[src/rtl/unique_dispatcher.sv]
// Group dispatcher: buffers packed groups and emits one beat per unique
// non-zero value, with the positions it occupies, lowest unique first.
module unique_dispatcher #(
    parameter int GROUP_SIZE             = 4,
    parameter int DATA_WIDTH             = 8,
    parameter int LOG_MAX_ITERS          = 16,
    parameter int LOG_MAX_READS_PER_ITER = 16
) (
    input  logic                                   clk,
    input  logic                                   rst,
    input  logic                                   configure,
    input  logic [LOG_MAX_ITERS-1:0]               num_iters,
    input  logic [LOG_MAX_READS_PER_ITER-1:0]      num_reads_per_iter,
    input  logic [GROUP_SIZE*DATA_WIDTH+GROUP_SIZE*GROUP_SIZE+GROUP_SIZE-1:0] data_in,
    input  logic                                   valid_in,
    output logic                                   avail_out,
    output logic [DATA_WIDTH+GROUP_SIZE:0]         data_out,
    output logic                                   valid_out,
    input  logic                                   avail_in,
    output logic                                   done,
    output logic                                   overflow_err
);

    localparam int GS = GROUP_SIZE;
    localparam int DW = DATA_WIDTH;
    localparam int LI = LOG_MAX_ITERS;
    localparam int LR = LOG_MAX_READS_PER_ITER;
    localparam int PW = GS*DW + GS*GS + GS;

    typedef enum logic [1:0] {
        S_IDLE,
        S_LOAD,
        S_EMIT,
        S_DONE
    } state_t;

    state_t              state_q, state_d;
    logic [1:0][PW-1:0]  mem_q, mem_d;
    logic                wr_ptr_q, wr_ptr_d;
    logic                rd_ptr_q, rd_ptr_d;
    logic [1:0]          cnt_q, cnt_d;
    logic [GS-1:0]       pending_q, pending_d;
    logic [LI-1:0]       iters_q, iters_d;
    logic [LR-1:0]       reads_q, reads_d;
    logic [LR-1:0]       nreads_q, nreads_d;
    logic                ovf_q, ovf_d;

    logic [PW-1:0]       head;
    logic [GS*DW-1:0]    vals;
    logic [GS*GS-1:0]    rep;
    logic [GS-1:0]       zero;
    logic [GS-1:0]       diag;
    logic [GS-1:0]       sel_oh;
    logic [GS-1:0]       rest;
    logic [GS-1:0]       pos;
    logic [DW-1:0]       val;
    logic                enabled;
    logic                wr_ok;
    logic                beat;
    logic                pop;

    always_comb begin
        head = mem_q[rd_ptr_q];
        vals = head[GS*DW-1:0];
        rep  = head[GS*DW +: GS*GS];
        zero = head[GS*DW+GS*GS +: GS];
        diag = '0;
        for (int i = 0; i < GS; i++) begin
            diag[i] = rep[i*GS+i];
        end
        // isolate lowest pending unique
        sel_oh = pending_q & (~pending_q + GS'(1));
        rest   = pending_q & ~sel_oh;
        pos    = '0;
        val    = '0;
        for (int i = 0; i < GS; i++) begin
            if (sel_oh[i]) begin
                pos = rep[i*GS +: GS];
                val = vals[i*DW +: DW];
            end
        end
    end

    always_comb begin
        enabled = (state_q == S_LOAD) || (state_q == S_EMIT);
        wr_ok   = valid_in && enabled && (cnt_q != 2'd2) && !configure;
        beat    = (state_q == S_EMIT) && avail_in;
        pop     = beat && (rest == '0);

        state_d   = state_q;
        mem_d     = mem_q;
        wr_ptr_d  = wr_ptr_q;
        rd_ptr_d  = rd_ptr_q;
        cnt_d     = cnt_q;
        pending_d = pending_q;
        iters_d   = iters_q;
        reads_d   = reads_q;
        nreads_d  = nreads_q;
        ovf_d     = ovf_q;

        if (configure) begin
            wr_ptr_d  = 1'b0;
            rd_ptr_d  = 1'b0;
            cnt_d     = 2'd0;
            pending_d = '0;
            ovf_d     = 1'b0;
            iters_d   = num_iters;
            reads_d   = num_reads_per_iter;
            nreads_d  = num_reads_per_iter;
            if (num_iters != '0 && num_reads_per_iter != '0) begin
                state_d = S_LOAD;
            end else begin
                state_d = S_DONE;
            end
        end else begin
            if (valid_in && !wr_ok) begin
                ovf_d = 1'b1;
            end
            if (wr_ok) begin
                mem_d[wr_ptr_q] = data_in;
                wr_ptr_d        = ~wr_ptr_q;
            end
            if (pop) begin
                rd_ptr_d = ~rd_ptr_q;
            end
            cnt_d = cnt_q + {1'b0, wr_ok} - {1'b0, pop};

            case (state_q)
                S_LOAD: begin
                    if (cnt_q != 2'd0) begin
                        pending_d = diag & ~zero;
                        state_d   = S_EMIT;
                    end
                end
                S_EMIT: begin
                    if (beat) begin
                        pending_d = rest;
                    end
                    if (pop) begin
                        state_d = S_LOAD;
                        if (reads_q == LR'(1)) begin
                            reads_d = nreads_q;
                            iters_d = iters_q - LI'(1);
                            if (iters_q == LI'(1)) begin
                                state_d = S_DONE;
                            end
                        end else begin
                            reads_d = reads_q - LR'(1);
                        end
                    end
                end
                default: ;
            endcase
        end
    end

    always_ff @(posedge clk or negedge rst) begin
        if (!rst) begin
            state_q   <= S_IDLE;
            mem_q     <= '0;
            wr_ptr_q  <= 1'b0;
            rd_ptr_q  <= 1'b0;
            cnt_q     <= 2'd0;
            pending_q <= '0;
            iters_q   <= '0;
            reads_q   <= '0;
            nreads_q  <= '0;
            ovf_q     <= 1'b0;
        end else begin
            state_q   <= state_d;
            mem_q     <= mem_d;
            wr_ptr_q  <= wr_ptr_d;
            rd_ptr_q  <= rd_ptr_d;
            cnt_q     <= cnt_d;
            pending_q <= pending_d;
            iters_q   <= iters_d;
            reads_q   <= reads_d;
            nreads_q  <= nreads_d;
            ovf_q     <= ovf_d;
        end
    end

    // an all-zero group leaves pending empty, giving the single zero beat
    always_comb begin
        avail_out    = enabled && (cnt_q == 2'd0);
        valid_out    = beat;
        data_out     = beat ? {rest == '0, pos, val} : '0;
        done         = (state_q == S_DONE);
        overflow_err = ovf_q;
    end

endmodule
[config.mk]
export PLATFORM = asap7
export DESIGN_NAME = unique_dispatcher
export DESIGN_NICKNAME = d
export VERILOG_FILES = /design/src/rtl/unique_dispatcher.sv
export SDC_FILE = /design/constraint.sdc
export NUM_CORES = 1
export LEC_CHECK = 0
export BUFFER_PORTS_ARGS = -buffer_cell BUFx2_ASAP7_75t_R
export CORE_MARGIN = 1.2
export CORE_UTILIZATION = 30
export CORNER = TC
export DETAILED_ROUTE_END_ITERATION = 8
export GPL_TIMING_DRIVEN = 0
export PLACE_DENSITY = 0.52
export SLEW_MARGIN = 20
export SYNTH_ARGS = -nofsm -noshare
export SYNTH_HDL_FRONTEND = slang
export SYNTH_SLANG_ARGS = --single-unit
[constraint.sdc]
# times in ps, capacitances in fF
create_clock -name clk -period 407 [get_ports clk]
set_clock_uncertainty 5 [all_clocks]
set_input_delay 0 -clock clk [delete_from_list [all_inputs] [get_ports clk]]
set_output_delay 0 -clock clk [all_outputs]
set_load 3 [all_outputs]
# Word-level counts from Yosys, hierarchy flattened
# Cells that the tools add are included.
[totals]
out_inout_bits = 17
in_bits = 89
elab_cells = 105
register_bits = 163
[classes]
reduce_logical = 28
n_eq_ne = 9
n_addsub = 5
bitwise = 9
mux = 40
n_lt_le_gt_ge = 3
[op_table]
columns = ["operator", "count"]
rows = [
  ["$mux W52", 3],
  ["$mux W16", 8],
  ["$bwmux W104", 1],
  ["$demux W52 S1", 1],
  ["$eq A16 B1 Y1 const B", 2],
  ["$mux W8", 4],
  ["$reduce_bool A16 Y1", 2],
  ["$sub A16 B1 Y16 const B", 2],
  ["$mux W4", 7],
  ["$mux W2", 7],
  ["$mux W13", 1],
  ["$and A4 B4 Y4", 3],
  ["$not A4 Y4", 3],
  ["$reduce_bool A2 Y1", 6],
  ["$logic_and A1 B1 Y1", 9],
  ["$reduce_and A3 Y1", 3],
  ["$pmux W4 S2", 1],
  ["$mux W1", 6],
  ["$ne A3 B3 Y1 const B", 2],
  ["$add A4 B1 Y4 const B", 1],
  ["$eq A2 B2 Y1 const B", 2],
  ["$logic_not A4 Y1", 1],
  ["$lt A1 B2 Y1 const B", 2],
  ["$pmux W2 S2", 1],
  ["12 further kinds", 16],
]

# Longest topological paths before layout
# Gate-level depths: netlist (run 1).
[depth]
ltp_word = 10
mapped_depth = 9
ltp_nobuf = 7

# Worst setup path before layout (run 1)
# Ideal clock, no wire load.
[synth_timing]
path_type = "flip-flop to flip-flop"
from = "reg reads_q[3]"
to = "reg reads_q[3]"
setup_slack_ps = 99.3
required_time_ps = 375.2
stages_incl_launch_ff = 8
t_arrival_ps = 276.0
period_less_slack_ps = 307.7
setup_ps = 26.8
n_path_buf = 1
cell_sequence = "DFFASRHQNx1 -> NAND2x1 -> OR5x2 -> OR2x2 -> BUFx6f -> OA21x2 -> OA211x2 -> AOI21x1"
[synth_between]
elab_chain_cells = 5
word_cells_on_any_way = 6
classes_between = "add/sub (1); eq/ne (1); mux (4)"
[synth_lines]
columns = ["item", "line", "rtl"]
rows = [
  ["start, declared", "44", "logic [LR-1:0] reads_q, reads_d;"],
  ["start signal, assigned", "177", "reads_q <= reads_d;"],
  ["$sub A16 B1 Y16 or $eq A16 B1 Y1 (tied branches)", "148, 141", ""],
  ["$mux W16 *", "141", "if (reads_q == LR'(1)) begin"],
  ["$mux W16 *", "139", "if (pop) begin"],
  ["$mux W16 *", "128", "case (state_q)"],
  ["$mux W16 *", "101", "if (configure) begin"],
]
# Every way passes the cells marked *; elsewhere a longest branch is shown, timed or not. The select of a mux whose other input is x is not followed.
# A chain may end at the register's enable or synchronous reset.

# Worst setup path after layout (run 1)
[layout_timing]
from = "reg pending_q[0]"
to = "out data_out[4]"
[layout_between]
elab_chain_cells = 8
[layout_lines]
columns = ["item", "line", "rtl"]
rows = [
  ["start, declared", "42", "logic [GS-1:0] pending_q, pending_d;"],
  ["start signal, assigned", "175", "pending_q <= pending_d;"],
  ["$not A4 Y4", "72", "sel_oh = pending_q & (~pending_q + GS'(1));"],
  ["$add A4 B1 Y4", "72", ""],
  ["$and A4 B4 Y4 *", "72", ""],
  ["$mux W8 (3 in a row)", "77", "if (sel_oh[i]) begin"],
  ["$mux W8 *", "77", ""],
  ["$mux W13 *", "187", "data_out = beat ? {rest == '0, pos, val} : '0;"],
  ["end, declared", "17", "output logic [DATA_WIDTH+GROUP_SIZE:0] data_out,"],
]
# Every way passes the cells marked *; elsewhere a longest branch is shown, timed or not.

==> results of run 1 <==
-- cells in the mapped netlist, types with 2 or more instances --
| master | count | share of area |
|---|---|---|
| BUFx2 | 40 | 0.022 |
| BUFx4f | 3 | 0.0027 |
| NOR2x2 | 2 | 0.0022 |
| AO222x2 | 2 | 0.0027 |
| NOR2x1 | 85 | 0.057 |
| OA21x2 | 73 | 0.057 |
| OR5x1 | 3 | 0.0027 |
| BUFx3 | 12 | 0.0081 |
| AOI21x1 | 20 | 0.018 |
| AND4x1 | 9 | 0.0071 |
| OAI22x1 | 7 | 0.0078 |
| DFFASRHQNx1 | 163 | 0.47 |
| AND5x2 | 2 | 0.0045 |
| AOI22x1 | 5 | 0.0056 |
| BUFx12f | 2 | 0.0040 |
| XNOR2x2 | 8 | 0.0099 |
| OR2x2 | 14 | 0.0094 |
| AND3x1 | 22 | 0.015 |
| OA222x2 | 14 | 0.019 |
| INVx1 | 32 | 0.011 |
| OR3x1 | 24 | 0.016 |
| NAND2x1 | 75 | 0.050 |
| XOR2x2 | 4 | 0.0049 |
| NAND3x1 | 2 | 0.0025 |
| AO21x1 | 110 | 0.074 |
| OAI21x1 | 18 | 0.016 |
| AO32x1 | 11 | 0.0099 |
| OA211x2 | 32 | 0.029 |
| BUFx6f | 8 | 0.0090 |
| AND2x2 | 32 | 0.022 |
| AO221x1 | 4 | 0.0045 |
| AO22x1 | 4 | 0.0040 |
| OR4x1 | 7 | 0.0055 |
-- stage by stage --
step | cell area [sq um] | total power [W]
after CTS | 175 | 0.00221
final | 192 | 0.00227
after detailed placement | 151 | 0.00170
after global placement | 149 | 0.00169
after floorplan | 137 | 0.00156
after global routing | 192 | 0.00235
-- power by group through the flow --
stage	sequential [W]	combinational (W)	clock, W
floorplan	0.000851	0.000706	0
global placement	0.000877	0.000814	0
detailed placement	0.000873	0.000823	0
CTS	0.000865	0.000937	0.000409
global route	0.000877	0.00105	0.000426
finish	0.000865	0.00100	0.000402
-- cell type report --
class / count / area [sq um]
Fill cell: 2203 / 234
Sequential cell: 163 / 61.8
Multi-Input combinational cell: 598 / 60.9
Timing Repair Buffer: 599 / 44.8
Tie cell: 163 / 7.13
Buffer: 65 / 6.01
Tap cell: 152 / 4.43
Clock buffer: 21 / 3.86
Inverter: 33 / 1.47
Clock inverter: 9 / 1.12
-- worst reg2reg max path: stages (launching register included) --
cell	delay, ps
DFFASRHQNx1	81
NAND2x1	15
OR5x2	72
NOR2x2	36
AO21x1	30
BUFx6f	24
BUFx12f	24
OAI21x1	13
BUFx2	21
AOI21x1	11
BUFx2	20
-- cells by family (layout without fill, tap and decap cells) --
family          after synthesis  after routing  share of synthesized area
simple gates                280            280                      0.197
compound gates              303            303                      0.252
buf+inv                      98            727                     0.0575
other cells                   1            163                   0.000336
fa+ha+maj                     1              1                    0.00101
flops                       163            163                      0.475
xor+xnor                     14             14                     0.0175
-- flip-flops by register name, summed over array words and instances (netlist names) --
signal        cells
rd_ptr_q          1
overflow_err      1
reads_q          16
state_q           2
wr_ptr_q          1
iters_q          16
pending_q         4
nreads_q         16
cnt_q             2
mem_q           104
-- how the worst min path moves through the flow --
stage | start | end | slack, ps
after global placement | num_iters[9] | iters_q[9] | 21
after detailed placement | rst | nreads_q[7] | -6
final | num_reads_per_iter[7] | nreads_q[7] | 8
after global routing | num_reads_per_iter[13] | reads_q[13] | 1
after floorplan | rst | cnt_q[0] | -26
after CTS | data_in[2] | mem_q[2] | -77
-- layer usage --
metal | global-route usage | share of wire | up-vias
M1 | - | - | 4416
M4 | 0.0201 | 0.077 | 63
M3 | 0.166 | 0.50 | 621
M7 | 0 | 0 | -
M6 | 0 | 0 | 0
M5 | 0.0239 | 0.022 | 0
M2 | 0.195 | 0.40 | 6520
==> results.md, run 1 <==
* Root buffer selected by CTS: BUFx4
* Final Hold Vio Count at 0
* Site Rows at 76
* Post-Layout Cell Count at between 1500 and 2000
* Hold path cells at 8
* End of the critical path: data_out[4]
* Via density at approximately 6.4
* M3 Wirelength at 1.88 mm
* WP data required at 402 ps
* Avg WL per Cell at 2.09 um
* Hpwl dp at between 2 and 3 mm
* Setup CP Type: reg -> out
* Critical path's most frequent cell: BUFx2
* Critical path buffers and inverters at 3
* First-pass GRT wire length at 5.50 mm
* RSZ-0062 raised after global routing: no
* Worst Max-Slew Pin Slew at 97.8 ps
* Flop pwr share at 0.382
* IO buf count at approximately 110
* Clock power share at 0.178
* Reg2reg start: reads_q[1]
* Largest net degree at the start of global routing at 55
* Yosys warns at 1
* #FFs+latches synth at 163
* Levels on crit path at 8
* Max_slew headroom at 0.694
* Commonest non-fill, non-tap cell in the layout: BUFx2
* CTS H-tree lvls at 4
* Flop-to-flop setup slack at 38 ps
* Post-route ant nets at 0
* Share of layout cells above drive strength 1 at 0.535
* Most frequent cells in the layout: BUFx2 (637), DFFASRHQNx1 (163), TIEHIx1 (163)
* Worst R2R Path Depth at 10
* Ant. Diodes at 0
* CTS Buf Count at 17
* Worst-path clk slew at approximately 17 ps
* Initial DRT Pass Iterations at 4
* Final WL at 3.78 mm
* Remaining DRCs at 0
* Switching pwr at ~0.00075 W
* Reg2Reg Capture Point: iters_q[0]
* Clk buf depth at 2
* Synth async-reset ratio at 1.00
* Arrival @ worst endpoint at 386 ps
* Final core occ at 0.450
* Die span in x at 23.2 um
* Crit-path max FO at 10
* Power per cell area at about 12000 nW/um^2
* Clock Sinks at 163
* TritonCTS clock tree: done
* I/O Pins at 106
* Post-place setup slack at 73.0 ps
* Vias in the first global route at 9908
* Worst VDD drop at 3.51 mV
* Final GP Congestion at 0.565
* Crit path max-delay family: buffers and inverters
* Critical Path Start Type: flip-flop
* Synth Instances at 860
* Max_cap viols at 0
* Period utilization at 0.960
* Initial Util at 0.306
* Dominant synthesized flop cell: DFFASRHQNx1
* Final-stage net count at roughly 1700
* Switching share of power at 0.331
* Full die area at roughly 540 sq um
* CP cell instances: BUFx6f > NAND2x1 > BUFx2 > OR3x1 > OA211x2 > OA222x2 > NOR2x1 > BUFx2
* Sequential area share after synthesis at 0.475
* Crit path launch: pending_q[0]
* CTS hold repair buffers at 265
* Area Overhead vs Synth at 47.1%
* Cell Int Power at approximately 0.0015 W
* Slew Viols, Final at 0
* # Post-CTS Setup Buffers at 0
* WHS at 7.94 ps
* Sum Neg Setup Slack at 0 ps
* Gr ovfl total at 0
* Drt initial violations at roughly 200
* Vias at 11620
* Resized Gates After CTS at 0
* M4 WL post-DR at 290 um
* FMAX at around 2.6 GHz
* Mapped Area at 130 sq um
* Distinct cells, synth at between 40 and 50
* CP Capture Type: output port
* Comb power frac at 0.441
* Post-layout worst setup margin at 16.4 ps
* Die height at 23.2 um
* Total GRT Usage at 0.0829
* Placed cells at 1282
* Avg Inst Size Synth at 0.151 sq um
* Outcome: completed
* HP Class: in -> reg
* Final count of negative-setup-slack endpoints at 0
* Total core area at approximately 430 sq um
* Leak at 141 nW
* Worst skew pair latency at 91 ps
* WL M2 at 1.52 mm
* Worst path max stage delay at between 60 and 70 ps
* Slowest CP cell: DFFASRHQNx1
* Crit path time final at 391 ps
Power figures use the tool's default switching activity.
==> run 2: changes to the inputs <==
- clock period: 407 -> 360 ps (I/O delays scaled with it)
==> run 2 against run 1 <==
Net effect: core utilization rose by 0.41 points; critical path depth is the same; clock power grew 13%; critical path type unchanged; register-to-register slack got worse by 27 ps; flip-flop and latch count unchanged; routed wire length rose by 0.45%.
==> results.md, run 2 (same netlist as run 1, synthesis figures left out) <==
* Commonest non-fill, non-tap cell in the layout: BUFx2
* Finished Cell Area at approximately 190 sq um
* First-pass GRT wire length at 5.52 mm
* Worst Max-Slew Pin Slew at 102 ps
* Max_cap viols at 0
* Hold path cells at 5
* HP Class: in -> reg
* Final Hold Vio Count at 0
* Critical Path Start Type: flip-flop
* CTS H-tree lvls at 4
* Power per cell area at 13400 nW/um^2
* CP Capture Type: output port
* Placed cells at 1282
* Worst skew pair latency at 91 ps
* Root buffer selected by CTS: BUFx4
* CP cell instances: BUFx6f > NAND2x2 > BUFx6f > OR3x1 > OA211x2 > OA222x2 > NOR2x1 > BUFx3
* Arrival @ worst endpoint at 349 ps
* Max reg flops at 104
* Final-stage net count at 1736
* Initial Util at 0.306
* Site Rows at between 70 and 80
* Worst-path clk slew at 17 ps
* IO buf count at 105
* Hold Startpoint: configure
* Flop-to-flop setup slack at around 10 ps
* Remaining DRCs at 0
* Final GP Congestion at around 0.57
* Gr ovfl total at 0
* Largest Register: mem_q
* Total core area at 426 sq um
* Reg2Reg Capture Point: iters_q[11]
* Slowest CP cell: DFFASRHQNx1
* Post-route ant nets at 0
* Clock Sinks at 163
* I/O Pins at 106
* Ant. Diodes at 0
* Placed inst area at 151 sq um
* Final WL at 3.79 mm
* WP data required at 355 ps
* Avg WL per Cell at 2.10 um
* Slew Viols, Final at 0
* Total GRT Usage at 0.0831
* Setup CP Type: reg -> out
* Leak at 146 nW
* Period utilization at 0.985
* Worst path max stage delay at 59 ps
* Die span in x at 23.2 um
* RSZ-0062 raised after global routing: yes
* Area Overhead vs Synth at 48.4%
* Full die area at around 540 sq um
* Largest net degree at the start of global routing at 55
* Final count of negative-setup-slack endpoints at 0
* Initial DRT Pass Iterations at 4
* Vias at around 12000
* # fillers at 2214
* Worst VDD drop at around 4.0 mV
* Worst R2R Path Depth at 8
* Hpwl dp at roughly 2.5 mm
* Most frequent cells in the layout: BUFx2 (612), DFFASRHQNx1 (163), TIEHIx1 (163)
* Critical path's most frequent cell: BUFx6f
* Crit path time final at 354 ps
* FMAX at 2.82 GHz
* Clk buf depth at 2
* TritonCTS clock tree: done
* Post-Layout Cell Count at 1810
* Crit-path max FO at 6
* Outcome: completed
* Hold Path End: nreads_q[1]
* Share of layout cells above drive strength 1 at 0.540
* Max_slew headroom at 0.680
* Vias in the first global route at 9953
* CTS Buf Count at 17
* Via density at 6.47
* Die height at 23.2 um
* Reg2reg start: iters_q[0]
* Flip-flop and latch area at roughly 62 sq um
* Area of the multi-input gates at just over 60 sq um
* Sum Neg Setup Slack at 0 ps
* Drt initial violations at 204
[run 2: cell count changes in the layout (fill, tap and decap cells not counted), moves of 3 or more]
cell     change
NAND2x1      -3
BUFx3       +24
BUFx6f       +8
NAND2x2      +3
BUFx2       -25
[run 2: how the worst max path moves through the flow]
stage	startpoint	endpoint	slack (ps)	depth (start not counted)
after floorplan	reads_q[3]	reads_q[3]	52	7
after global placement	rst	mem_q[78]	26	1
after detailed placement	reads_q[1]	iters_q[0]	26	8
after CTS	pending_q[0]	data_out[4]	-3	8
after global routing	pending_q[0]	data_out[4]	-10	8
final	pending_q[0]	data_out[4]	6	8
[run 2: final cells by class]
type                    instances  share of cell area
inverters                      33             0.00770
tie cells                     163              0.0369
repair buffers                606               0.237
well taps                     152              0.0229
clock inverters                 9             0.00581
clock buffers                  21              0.0200
flip-flops and latches        163               0.320
multi-input cells             598               0.316
plain buffers                  65              0.0334
[run 2: what timing repair did]
item,CTS,global route
hold endpoints to repair,322,105
hold buffers,264,222
pin swaps,3,20
cloned,1,0
setup buffers,5,6
endpoints found under the setup margin,12,13
resized for setup,26,9
[run 2: power by group]
group | switching (W) | leakage [nW] | internal (W)
clock | 0.000221 | 6.78 | 0.000233
combinational | 0.000466 | 110 | 0.000699
sequential | 0.000169 | 29.1 | 0.000809
[run 2: critical path: cells and delay by family (launching register included)]
family	cells	cell delay, ps
buffers and inverters	3	70
AO/OA/AOI/OAI	2	67
AND/OR/NAND/NOR	3	60
flip-flops	1	59
[run 2: stage by stage]
stage                util  worst slack [ps]  total power [W]  hold slack [ps]
floorplan               -              52.3          0.00176            -26.2
global placement    0.351              25.9          0.00191             20.5
detailed placement  0.354              26.0          0.00192            -6.09
CTS                 0.414             -3.17          0.00253            -76.9
global route        0.454             -9.95          0.00269             1.42
finish              0.454              5.54          0.00260             7.02
[run 2: metal layers]
layer / wire [um] / track usage / part of all wire
M7: 0 / 0 / 0
M6: 0 / 0 / 0
M5: 82 / 0.0239 / 0.022
M4: 295 / 0.0200 / 0.078
M3: 1900 / 0.167 / 0.50
M2: 1510 / 0.194 / 0.40
==> run 3: changes to the inputs <==
- GPL_TIMING_DRIVEN: 0 -> default
==> run 3 against run 2 <==
Net effect: the run now ends with negative setup slack unresolved; sequential share of layout area up 0.52 points; core utilization shrank 0.72 points; non-clock buffer count fell by 34; cell count shrank 1.9%; die area unchanged.
==> results.md, run 3 (same netlist as run 1, synthesis figures left out) <==
* Clk buf depth at 2
* Total Power at approximately 0.0026 W
* Final-stage net count at about 1700
* Arrival @ worst endpoint at 358 ps
* Full die area at 540 sq um
* Ant. Diodes at 0
* Root buffer selected by CTS: BUFx4
* Die span in x at 23.2 um
* Critical path buffers and inverters at 3
* Max reg flops at 104
* Site Rows at 76
* Crit-path max FO at 5
* Period utilization at 1.01
* Area of the multi-input gates at ~61 sq um
* Gr ovfl total at 0
* # fillers at roughly 2100
* Vias in the first global route at 9514
* Slew Viols, Final at 0
* CP cell instances: BUFx10 > NAND2x2 > BUFx3 > OR3x1 > OA211x2 > OA222x2 > NOR2x1 > BUFx2
* Initial Util at 0.306
* Hpwl dp at between 2 and 2.5 mm
* Largest Register: mem_q
* CTS H-tree lvls at 4
* Total GRT Usage at 0.0732
* Total core area at 426 sq um
* Via density at approximately 6.4
* Remaining DRCs at 0
* Vias at roughly 11000
* Largest net degree at the start of global routing at 67
* Die height at 23.2 um
* RSZ-0062 raised after global routing: yes
* Most frequent cells in the layout: BUFx2 (573), DFFASRHQNx1 (163), TIEHIx1 (163)
* TritonCTS clock tree: done
* Slowest CP cell: DFFASRHQNx1
* Placed inst area at 148 sq um
* Final count of negative-setup-slack endpoints at 6
* Initial DRT Pass Iterations at 4
* Commonest non-fill, non-tap cell in the layout: BUFx2
* Critical Path Start Type: flip-flop
* Worst-path clk slew at approximately 17 ps
* IO buf count at 105
* First-pass GRT wire length at 5.00 mm
* Power per cell area at 13500 nW/um^2
* Worst Max-Slew Pin Slew at around 210 ps
* Drt initial violations at 249
* Levels on crit path at 8
* Post-route ant nets at 0
* Final GP Congestion at 0.540
* Max_slew headroom at 0.336
* Crit path time final at 363 ps
* Finished Cell Area at 190 sq um
* Share of layout cells above drive strength 1 at 0.531
* WP data required at 355 ps
* HP Class: in -> async
* Worst R2R Path Depth at 8
* Worst VDD drop at 3.81 mV
* CTS Buf Count at 17
* Setup CP Type: reg -> out
* Area Overhead vs Synth at 46.1%
* Outcome: finished with violations
* Failing checks: negative setup slack
* Max_cap viols at 0
* Worst skew pair latency at around 90 ps
* Final Hold Vio Count at 0
* Flip-flop and latch area at 61.8 sq um
* Final WL at 3.39 mm
* CP Capture Type: output port
* Worst path max stage delay at 63 ps
* Crit path max-delay family: buffers and inverters
* Leak at 142 nW
* FMAX at 2.76 GHz
* I/O Pins at around 110
* Avg WL per Cell at 1.91 um
* Post-layout worst setup margin at -2.69 ps
* Clock Sinks at about 160
==> run 3: final cells by class <==
class,count,share of cell area
Clock buffer,24,0.0234
Clock inverter,5,0.00376
Inverter,33,0.00782
Multi-Input combinational cell,598,0.322
Sequential cell,163,0.325
Tap cell,152,0.0233
Tie cell,163,0.0375
Timing Repair Buffer,637,0.258
==> run 3: power by group <==
part           internal [W]  switching (W)
clock network      0.000259       0.000209
logic              0.000680       0.000447
registers          0.000810       0.000167
total               0.00175       0.000823
==> run 3: worst min-delay path: stages <==
cell	delay (ps)
BUFx2	13
BUFx2	16
BUFx2	16
BUFx4	23
BUFx2	25
BUFx10	33
==> run 3: timing repair <==
item / 4_1_cts / 5_1_grt
hold buffers: 260 / 216
hold endpoints to repair: 258 / 218
setup buffers: 8 / 3
pin swaps: 9 / 8
setup endpoints to repair: 12 / 12
cloned: 2 / 0
gates resized for setup: 23 / 12
==> run 3: layer usage <==
metal / vias to the layer above / part of all wire / routed length [um] / GRT usage
M7: - / 0 / 0 / 0
M6: 0 / 0 / 0 / 0
M5: 0 / 0.020 / 67 / 0.0165
M4: 57 / 0.078 / 264 / 0.0217
M3: 527 / 0.49 / 1650 / 0.142
M2: 6385 / 0.42 / 1410 / 0.179
M1: 4361 / - / - / -
==> run 3: worst paths after layout <==
path / start / to / slack [ps]
max: pending_q[0] / data_out[1] / -3
min: rst / mem_q[49] / 3
max reg2reg: pending_q[1] / reads_q[2] / 9
min reg2reg: iters_q[9] / iters_q[9] / 53
max in group asynchronous: rst / state_q[1] / 280
min in group clk: num_reads_per_iter[6] / reads_q[6] / 6
==> run 3: through the flow <==
step                      hold WS [ps]   util  TNS [ps]  cells  worst slack (ps)
after floorplan                  -26.2      -         0   1022              52.3
after global placement            21.2  0.348         0   1257              27.0
after CTS                        -73.1  0.408     -47.5   1556             -6.73
final                             3.13  0.447     -7.66   1775             -2.69
after global routing              1.59  0.447      -174   1775             -17.8
after detailed placement          21.2  0.348         0   1257              25.6
